<file path="config.mk">
export PLATFORM = ihp-sg13g2
export DESIGN_NAME = mixer_multi_ramp_flat
export DESIGN_NICKNAME = d
export VERILOG_FILES = /design/src/rtl/mixer_multi_ramp_if.sv /design/src/rtl/mixer_multi_ramp.sv /design/src/flat_wrapper.sv
export SDC_FILE = /design/constraint.sdc
export NUM_CORES = 2
export LEC_CHECK = 0
export ABC_CLOCK_PERIOD_IN_PS = 5900
export CAP_MARGIN = 15
export CORE_UTILIZATION = 36
export CTS_CLUSTER_DIAMETER = 120
export CTS_CLUSTER_SIZE = 7
export DETAILED_ROUTE_END_ITERATION = 10
export DONT_BUFFER_PORTS = 1
export GPL_TIMING_DRIVEN = 0
export MAX_ROUTING_LAYER = Metal4
export SETUP_SLACK_MARGIN = 0.05
export SLEW_MARGIN = 0
export SYNTH_ARGS = -nofsm -noshare
export SYNTH_HDL_FRONTEND = slang
export SYNTH_SLANG_ARGS = --single-unit
export TNS_END_PERCENT = 100
</file>
<file path="constraint.sdc">
create_clock -name clk -period 5.9 [get_ports clk]
set_input_delay 1.475 -clock clk [delete_from_list [all_inputs] [get_ports clk]]
set_output_delay 1.475 -clock clk [all_outputs]
set_load 0.01 [all_outputs]
</file>
<file path="src/rtl/mixer_multi_ramp_if.sv">
// Bus between the serial front end and the mixer: serial/slot clocks, serial data,
// per-channel gain controls and the mixed serial/parallel results.
interface mixer_multi_ramp_if #(
  parameter int N_CH   = 4,
  parameter int W_GAIN = 8,
  parameter int W_OUT  = 24
);
  logic                     bclk;
  logic                     lrclk;
  logic [N_CH-1:0]          in;
  logic [N_CH*W_GAIN-1:0]   level;
  logic [N_CH-1:0]          mute;
  logic                     out;
  logic [W_OUT-1:0]         out_p;
  logic                     out_valid;
  logic                     sat;

  modport master (
    output bclk, lrclk, in, level, mute,
    input  out, out_p, out_valid, sat
  );

  modport slave (
    input  bclk, lrclk, in, level, mute,
    output out, out_p, out_valid, sat
  );
endinterface

</file>
<file path="src/rtl/mixer_multi_ramp.sv">
// Bit-serial N-channel mixer: captures one word per channel per slot, multiplies by a
// ramped per-channel gain, sums, saturates, and emits the result serially and in parallel.
module mixer_multi_ramp #(
  parameter int N_CH      = 4,
  parameter int W_SAMPLE  = 24,
  parameter int W_GAIN    = 8,
  parameter int W_OUT     = 24,
  parameter int RAMP_STEP = 1
) (
  input logic              clk,
  input logic              rst_n,
  mixer_multi_ramp_if.slave bus
);

  localparam int W_CNT = $clog2(W_SAMPLE + 1);
  localparam int W_ACC = W_SAMPLE + W_GAIN + $clog2(N_CH) + 1;
  localparam int W_CH  = (N_CH > 1) ? $clog2(N_CH) : 1;
  localparam int W_PRD = W_SAMPLE + W_GAIN + 1;
  localparam logic [W_CNT-1:0]  CNT_FULL = W_CNT'(W_SAMPLE);
  localparam logic [W_CH-1:0]   LAST_CH  = W_CH'(N_CH - 1);
  localparam logic [W_GAIN:0]   STEP     = (W_GAIN + 1)'(RAMP_STEP);

  typedef enum logic [1:0] {IDLE, MAC, SAT, DONE} state_t;

  state_t state_reg, state_next;
  logic   start, mac_en;

  logic bclk_q, lrclk_q;
  logic bclk_rise, bclk_fall, lr_edge;
  logic pending_reg;

  logic [N_CH*W_SAMPLE-1:0] sample_flat;
  logic [N_CH*W_GAIN-1:0]   gain_flat;
  logic [W_SAMPLE-1:0]      cur_sample;
  logic [W_GAIN-1:0]        cur_gain;
  logic signed [W_PRD-1:0]  prod;

  logic [W_CH-1:0]          ch_reg;
  logic signed [W_ACC-1:0]  acc_reg;
  logic signed [W_ACC-1:0]  shifted;
  logic [W_ACC-W_OUT:0]     hi_bits;
  logic                     over;
  logic [W_OUT-1:0]         clip_val;
  logic [W_OUT-1:0]         res_reg;
  logic                     res_sat_reg;

  logic [W_OUT-1:0]         out_sr_reg;
  logic [W_OUT-1:0]         out_p_reg;
  logic                     out_valid_reg;
  logic                     sat_reg;

  assign bclk_rise = bus.bclk & ~bclk_q;
  assign bclk_fall = ~bus.bclk & bclk_q;
  assign lr_edge   = bus.lrclk ^ lrclk_q;

  always_ff @(posedge clk) begin
    bclk_q  <= bus.bclk;
    lrclk_q <= bus.lrclk;
  end

  // Per-channel capture, word latch, MAC operand snapshot and gain ramp
  generate
    for (genvar gi = 0; gi < N_CH; gi++) begin : g_ch
      logic [W_SAMPLE-1:0] sr_reg, word_reg, sample_reg, just_word;
      logic [W_CNT-1:0]    cnt_reg;
      logic [W_GAIN-1:0]   gain_reg, tgt, gain_next;
      logic [W_GAIN:0]     diff, delta;
      logic                up;

      assign just_word = sr_reg << (CNT_FULL - cnt_reg);

      always_ff @(posedge clk) begin
        if (!rst_n) begin
          sr_reg     <= '0;
          cnt_reg    <= '0;
          word_reg   <= '0;
          sample_reg <= '0;
        end else begin
          if (lr_edge) begin
            sr_reg   <= '0;
            cnt_reg  <= '0;
            word_reg <= just_word;
          end else if (bclk_rise && (cnt_reg < CNT_FULL)) begin
            sr_reg  <= {sr_reg[W_SAMPLE-2:0], bus.in[gi]};
            cnt_reg <= cnt_reg + 1'b1;
          end
          // Private copy so a slot edge mid-computation cannot disturb the MAC
          if (start) sample_reg <= lr_edge ? just_word : word_reg;
        end
      end

      assign tgt       = bus.mute[gi] ? '0 : bus.level[gi*W_GAIN +: W_GAIN];
      assign up        = (tgt > gain_reg);
      assign diff      = up ? ({1'b0, tgt} - {1'b0, gain_reg}) : ({1'b0, gain_reg} - {1'b0, tgt});
      assign delta     = (diff > STEP) ? STEP : diff;
      assign gain_next = up ? (gain_reg + delta[W_GAIN-1:0]) : (gain_reg - delta[W_GAIN-1:0]);

      always_ff @(posedge clk) begin
        if (!rst_n)               gain_reg <= '0;
        else if (state_reg == DONE) gain_reg <= gain_next;
      end

      assign sample_flat[gi*W_SAMPLE +: W_SAMPLE] = sample_reg;
      assign gain_flat[gi*W_GAIN +: W_GAIN]       = gain_reg;
    end
  endgenerate

  always_comb begin
    cur_sample = '0;
    cur_gain   = '0;
    for (int i = 0; i < N_CH; i++) begin
      if (ch_reg == W_CH'(i)) begin
        cur_sample = sample_flat[i*W_SAMPLE +: W_SAMPLE];
        cur_gain   = gain_flat[i*W_GAIN +: W_GAIN];
      end
    end
  end

  assign prod = $signed(cur_sample) * $signed({1'b0, cur_gain});

  // Clip when the bits above the output sign bit are not a pure sign extension
  assign shifted  = acc_reg >>> (W_GAIN - 1);
  assign hi_bits  = shifted[W_ACC-1:W_OUT-1];
  assign over     = ~((&hi_bits) | (~|hi_bits));
  assign clip_val = !over ? shifted[W_OUT-1:0] :
                    shifted[W_ACC-1] ? {1'b1, {(W_OUT-1){1'b0}}} : {1'b0, {(W_OUT-1){1'b1}}};

  always_comb begin
    state_next = state_reg;
    start      = 1'b0;
    mac_en     = 1'b0;
    case (state_reg)
      IDLE: begin
        if (lr_edge || pending_reg) begin
          start      = 1'b1;
          state_next = MAC;
        end
      end
      MAC: begin
        mac_en = 1'b1;
        if (ch_reg == LAST_CH) state_next = SAT;
      end
      SAT:     state_next = DONE;
      DONE:    state_next = IDLE;
      default: state_next = IDLE;
    endcase
  end

  always_ff @(posedge clk) begin
    if (!rst_n) begin
      state_reg     <= IDLE;
      pending_reg   <= 1'b0;
      ch_reg        <= '0;
      acc_reg       <= '0;
      res_reg       <= '0;
      res_sat_reg   <= 1'b0;
      out_sr_reg    <= '0;
      out_p_reg     <= '0;
      out_valid_reg <= 1'b0;
      sat_reg       <= 1'b0;
    end else begin
      state_reg   <= state_next;
      pending_reg <= start ? 1'b0 : (pending_reg | (lr_edge && (state_reg != IDLE)));
      if (start) begin
        acc_reg <= '0;
        ch_reg  <= '0;
      end else if (mac_en) begin
        acc_reg <= acc_reg + W_ACC'(prod);
        ch_reg  <= ch_reg + 1'b1;
      end
      if (state_reg == SAT) begin
        res_reg     <= clip_val;
        res_sat_reg <= over;
      end
      out_valid_reg <= (state_reg == DONE);
      if (state_reg == DONE) begin
        out_p_reg  <= res_reg;
        sat_reg    <= res_sat_reg;
        out_sr_reg <= res_reg;
      end else if (bclk_fall) begin
        out_sr_reg <= out_sr_reg << 1;
      end
    end
  end

  assign bus.out       = out_sr_reg[W_OUT-1];
  assign bus.out_p     = out_p_reg;
  assign bus.out_valid = out_valid_reg;
  assign bus.sat       = sat_reg;

endmodule

</file>
<file path="src/flat_wrapper.sv">
// flat-port wrapper written by rule: the top's interface ports become plain ports
module mixer_multi_ramp_flat 
#(
  parameter int N_CH      = 4,
  parameter int W_SAMPLE  = 24,
  parameter int W_GAIN    = 8,
  parameter int W_OUT     = 24,
  parameter int RAMP_STEP = 1
)
  (clk, rst_n, bus_bclk, bus_lrclk, bus_in, bus_level, bus_mute, bus_out, bus_out_p, bus_out_valid, bus_sat);
  mixer_multi_ramp_if #(.N_CH(N_CH), .W_GAIN(W_GAIN), .W_OUT(W_OUT)) bus_i ();
  input logic clk;
  input logic rst_n;
  input wire logic [$bits(bus_i.bclk)-1:0] bus_bclk;
  input wire logic [$bits(bus_i.lrclk)-1:0] bus_lrclk;
  input wire logic [$bits(bus_i.in)-1:0] bus_in;
  input wire logic [$bits(bus_i.level)-1:0] bus_level;
  input wire logic [$bits(bus_i.mute)-1:0] bus_mute;
  output wire logic [$bits(bus_i.out)-1:0] bus_out;
  output wire logic [$bits(bus_i.out_p)-1:0] bus_out_p;
  output wire logic [$bits(bus_i.out_valid)-1:0] bus_out_valid;
  output wire logic [$bits(bus_i.sat)-1:0] bus_sat;
  assign bus_i.bclk = bus_bclk;
  assign bus_i.lrclk = bus_lrclk;
  assign bus_i.in = bus_in;
  assign bus_i.level = bus_level;
  assign bus_i.mute = bus_mute;
  assign bus_out = bus_i.out;
  assign bus_out_p = bus_i.out_p;
  assign bus_out_valid = bus_i.out_valid;
  assign bus_sat = bus_i.sat;
  mixer_multi_ramp #(.N_CH(N_CH), .W_SAMPLE(W_SAMPLE), .W_GAIN(W_GAIN), .W_OUT(W_OUT), .RAMP_STEP(RAMP_STEP)) u_core (.clk(clk), .rst_n(rst_n), .bus(bus_i));
endmodule
</file>
Yosys cells after proc, flatten, opt, wreduce, memory -nomap -nowiden
Cells that the tools add are included.
- register bits after elaboration: 457
- bits of input ports: 44
- output and inout bits: 27
- add/subtract/negate cells: 26
- multiply operators: 1
- $lt $le $gt $ge: 12
- eq/ne operators: 8
- shift-type cells: 4
- multiplexer cells: 38
- bitwise gates (word level): 9
- reductions and logical operators: 16
- operator list (operator ; count):
    2-to-1 mux 24 bit ; 12
    2-to-1 mux 8 bit ; 16
    << shifter 24 x 5 -> 24 bit ; 4
    subtractor 8 x 8 -> 9 bit ; 8
    greater-than comparator 9 x 1 -> 1 bit (second input constant) ; 4
    2-to-1 mux 9 bit ; 4
    adder 35 x 33 -> 35 bit ; 1
    multiplier 24 x 9 -> 33 bit ; 1
    adder 8 bit ; 4
    greater-than comparator 8 bit ; 4
    subtractor 8 bit ; 4
    adder 5 x 1 -> 5 bit (second input constant) ; 4
    < comparator 5 bit (second input constant) ; 4
    subtractor 5 bit (first input constant) ; 4
    == test 2 bit (second input constant) ; 4
    one-hot mux 2 bit (4 select lines) ; 1
    logical AND 1 bit ; 5
    AND reduction 5 bit ; 1
    OR reduction 5 bit ; 1
    == test 2 x 1 -> 1 bit (second input constant) ; 2
    logical NOT 2 bit ; 2
    2-to-1 mux 2 bit ; 2
    != test 2 x 1 -> 1 bit (second input constant) ; 2
    NOT 1 bit ; 4
    10 further kinds ; 16

Longest topological paths before layout
- depth after elaboration: 7
- depth in mapped cells: 35
- mapped depth without buffers: 25

Worst setup path before layout
No wires, ideal clock.
- kind: register to register
- from: register u_core.ch_reg[1]
- to: register u_core.acc_reg[31]
- data arrival time: 3.741 ns
- required time: 5.775 ns
- setup slack: 2.034 ns
- cell stages (with the launch flop): 32
- path through: dfrbpq_1 > buf_16 > buf_8 > mux4_1 > buf_4 > nand2_1 > xnor2_1 > xnor2_1 > buf_1 > xor2_1 > a221oi_1 > nor4_1 > xnor2_1 > xor2_1 > xor2_1 > a21o_1 > o21ai_1 > a21o_1 > buf_2 > or2_1 > a21o_1 > a21o_1 > a221oi_1 > nor3_1 > or4_1 > buf_4 > a21oi_2 > o21ai_1 > a21oi_2 > xnor2_1 > nand2_2 > a21oi_2
- cells in the longest elaborated chain, start to end: 7
- RTL lines (item ; line ; source):
    from (decl) ; mixer_multi_ramp.sv:38 ; logic [W_CH-1:0] ch_reg;
    from (signal assigned) ; mixer_multi_ramp.sv:169 ; ch_reg <= ch_reg + 1'b1;
    logical NOT 2 bit ; mixer_multi_ramp.sv:112 ; if (ch_reg == W_CH'(i)) begin
    2-to-1 mux 24 bit / 2-to-1 mux 8 bit (equally long branches) (4 in series) ; mixer_multi_ramp.sv:112 ;
    multiplier 24 x 9 -> 33 bit (*) ; mixer_multi_ramp.sv:119 ; assign prod = $signed(cur_sample) * $signed({1'b0, cur_gain});
    adder 35 x 33 -> 35 bit (*) ; mixer_multi_ramp.sv:168 ; acc_reg <= acc_reg + W_ACC'(prod);
    to (signal assigned) ; mixer_multi_ramp.sv:168 ;
    to (decl) ; mixer_multi_ramp.sv:39 ; logic signed [W_ACC-1:0] acc_reg;
Mark *: on every way between the ends. The rest lies on a longest branch, timed or not.
A chain may end at the register's enable or synchronous reset.

Worst setup path after layout
- from: register u_core.ch_reg[1]
- to: register u_core.acc_reg[34]
Same word-level chain as after synthesis.

==> parameters.txt <==
Parameter                              Value

Power
  Design Power    8640 uW
  Sequential Power Share    0.503
  Total leakage power    7.47 uW
  Power density of the placed cells    108 nW/um^2
  Int Power    7020 uW
  Relative contribution of the clock network to total power    0.406
  Worst voltage drop across the vdd grid    4450 uV
  Fraction of power spent switching nets    0.187
  Combinational power share    0.091
  Net Sw Power    1610 uW

Clock network
  Cell at the root of the clock tree    buf_16
  Total clock sinks    457
  Clock latency on the worst-skew pair    350 ps
  Clock tree from TritonCTS    built
  Hold_buf cts    0
  TritonCTS buffer count    84
  Number of levels the H-tree was split into    4
  Max clock buf depth    3
  Clock-pin slew reported for the worst setup and hold paths after clock tree synthesis    20 ps

Logic synthesis
  Compound-Gate Fraction of Synth Area    0.163
  Synthesized instance count    4,991
  Synthesized cell area    69,900 um^2
  Share of synthesized cell area in and, or, nand and nor gates    0.203
  Share of synthesized area spent on multiplexers    0.106
  Syn. warnings    1
  Sequential cell area fraction in the yosys report    0.320
  Synth cell types    39
  Number of synthesized register bits    457
  Xor-xnor portion of the synthesized cell area    0.0897
  Main combinational cell family by area after synthesis    simple AND/OR/NAND/NOR gates
  Average cell area after synthesis    14.0 um^2

STA
  Count of final hold-check violations    0
  Slew HR    0.799
  Worst setup skew after layout    15.6 ps
  Period Utilization, post-route    0.938
  Maximum operating frequency    181 MHz
  Setup TNS Final    0 ps
  Worst hold-check slack    289 ps
  Post-layout min period    5530 ps
  Tightest Pin Transition    503 ps
  Pins over their fanout limit    1
  Fin. max-slew vios    0
  Smallest setup slack after layout    367 ps
  Unrepaired setup endpoints after global routing    no
  Finish-stage setup viols    0

Route
  Remaining number of nets flagged by the antenna check after routing    0
  First-pass DRT Iterations    5
  DR vias    36,200
  DR WL/cell    27.9 um
  DR vias/cell    6.17
  DRT iter0 DRCs    2,474
  Total length of routed wires    163,000 um
  Count of unresolved DRC violations after routing    0

Critical path
  Worst path arrival time    5760 ps
  Crit path required time    6120 ps
  Slowest stage cell, crit path    nor4_2
  WS Path Type    flip-flop to flip-flop
  Largest fanout on the critical path    8
  Most Frequent Cell on Critical Path    buf_2
  Crit path capture type    flip-flop
  Crit-path max cell delay    240 ps
  Launching element type of the critical path    flip-flop

Global route
  Pin count of the biggest net entering global routing    17
  Wire length of the first global-routing pass    249,000 um
  Overflow left after global routing    0
  Global router's overall resource usage    0.126
  Vias in the first global route    35,700
  Antenna violations before repair    1

Placed design
  Placer's final routability congestion estimate    0.576
  Number of cells in the design after placement    5,738
  Setup Slack @ Placement    -1240 ps
  I/O Buffers    0
  Half-perimeter wire length after placement    134,000 um

Finish
  Number of nets in the layout    5,888
  Fraction of final layout cells with drive strength greater than 1    0.0607
  Count of non-filler cells in the finished layout    5,861
  Layout overhead on the synthesized area    14.5%
  Antenna diodes    0

Run status
  Violations in the final reports    fanout limit
  Run status    finished with violations

Die
  Initial core utilization    0.362
  Floorplan die area    226,000 um^2
  DIE WIDTH    476 um
  Top-level I/O count    71
  Count of inserted tapcells    0
  Row cnt    116
  Die height    476 um
  Core footprint    193,000 um^2

Job
  Maxcap violations    0

Hold path
  Path class of the lowest-slack min-delay path    flip-flop to flip-flop
-- repair_timing --
action / in CTS / in global routing
gates cloned: 0 / 0
pin swaps: 2 / 16
gates resized for setup: 11 / 15
endpoints found under the setup margin: 16 / 10
setup buffers: 3 / 17
hold endpoints to repair: 0 / 0
-- power groups by stage --
stage	logic [uW]	registers (uW)	clock network (uW)
2_1_floorplan	530	4350	0
6_report	788	4350	3510
3_3_place_gp	698	4380	0
5_1_grt	857	4350	3650
3_5_place_dp	770	4380	0
4_1_cts	774	4350	3530
-- cell type report --
class                   instances  area [um^2]
repair buffers                311         2340
tie cells                     457         3320
fillers                     12000       113000
plain buffers                 667         6630
inverters                     293         1600
clock buffers                  99         4450
multi-input cells            3573        39300
flip-flops and latches        457        22400
clock inverters                 4         25.4
-- path summary, 6_finish.rpt --
kind / startpoint / slack [ps] / depth (start not counted) / end
worst max-delay path: u_core.ch_reg[1]$_SDFFE_PP0P_ / 370 / 41 / u_core.acc_reg[34]$_SDFFE_PP0P_
worst min-delay path: u_core.g_ch[2].word_reg[5]$_SDFF_PN0_ / 290 / 2 / u_core.g_ch[2].word_reg[5]$_SDFF_PN0_
worst max register to register: u_core.ch_reg[1]$_SDFFE_PP0P_ / 370 / 41 / u_core.acc_reg[34]$_SDFFE_PP0P_
worst min register to register: u_core.g_ch[2].word_reg[5]$_SDFF_PN0_ / 290 / 2 / u_core.g_ch[2].word_reg[5]$_SDFF_PN0_
-- routing by layer --
layer	share of wire	up-vias	track usage	routed length, um
Metal1	-	18500	-	-
Metal5	0	-	-	0
Metal3	0.43	1316	0.144	70900
Metal2	0.51	16400	0.226	82600
Metal4	0.060	0	0.00457	9840
-- logic make-up after synthesis --
family | Yosys count
multiplexers | 280
XOR/XNOR | 432
buffers and inverters | 960
AND/OR/NAND/NOR | 1715
flip-flops | 457
AO/OA/AOI/OAI | 1146
other | 1
-- metrics by stage --
stage               area [um^2]   util
finish                    80000  0.415
detailed placement        75300  0.390
CTS                       79800  0.414
global route              80000  0.415
floorplan                 73200      -
global placement          73200  0.379
-- cell usage in the layout (no fill, tap or decap), types with 28 or more instances in the layout --
| cell type | n |
|---|---|
| nand2_1 | 752 |
| buf_1 | 751 |
| dfrbpq_1 | 457 |
| tiehi | 457 |
| a21oi_1 | 400 |
| o21ai_1 | 343 |
| nor2_1 | 303 |
| xnor2_1 | 301 |
| inv_1 | 294 |
| a22oi_1 | 288 |
| mux2_1 | 163 |
| xor2_1 | 131 |
| mux4_1 | 117 |
| nand2b_1 | 115 |
| buf_16 | 101 |
| nor3_1 | 93 |
| buf_2 | 90 |
| and2_1 | 86 |
| nand3_1 | 82 |
| nand4_1 | 71 |
| buf_4 | 68 |
| buf_8 | 67 |
| a21o_1 | 60 |
| nor2b_1 | 56 |
| or2_1 | 51 |
| a221oi_1 | 45 |
| nand3b_1 | 28 |
-- synth_stat cells --
cell / count / area [um^2]
a21oi_2: 8 / 116
nor3_2: 3 / 49.0
nand4_1: 71 / 773
nor2_2: 4 / 43.5
buf_4: 64 / 929
buf_1: 466 / 3380
xnor2_1: 301 / 4370
a21oi_1: 402 / 3650
and4_1: 9 / 131
nand2_2: 5 / 54.4
nor4_2: 2 / 43.5
and2_1: 86 / 780
buf_2: 69 / 626
tiehi: 1 / 7.26
nand2_1: 752 / 5460
xor2_1: 131 / 1900
mux4_1: 117 / 4460
nor3_1: 93 / 844
and3_1: 16 / 203
or4_1: 6 / 87.1
a21o_1: 60 / 762
nor2_1: 304 / 2210
o21ai_1: 343 / 3110
inv_1: 292 / 1590
inv_2: 1 / 7.26
mux2_1: 163 / 2960
dfrbpq_1: 457 / 22400
nand2b_2: 1 / 14.5
nand2b_1: 115 / 1040
a221oi_1: 45 / 653
buf_16: 4 / 181
nor2b_1: 56 / 508
or3_1: 13 / 165
nand3b_1: 28 / 356
nor4_1: 18 / 196
a22oi_1: 288 / 3120
buf_8: 64 / 1510
or2_1: 51 / 463
nand3_1: 82 / 744
-- critical path, delay by kind of cell (launching register included) --
family / cells / cell delay, ps
AO/OA/AOI/OAI: 8 / 700
multiplexers: 1 / 120
buffers and inverters: 20 / 2650
AND/OR/NAND/NOR: 6 / 840
XOR/XNOR: 6 / 860
flip-flops: 1 / 220
(Power assumes the default switching activity.)
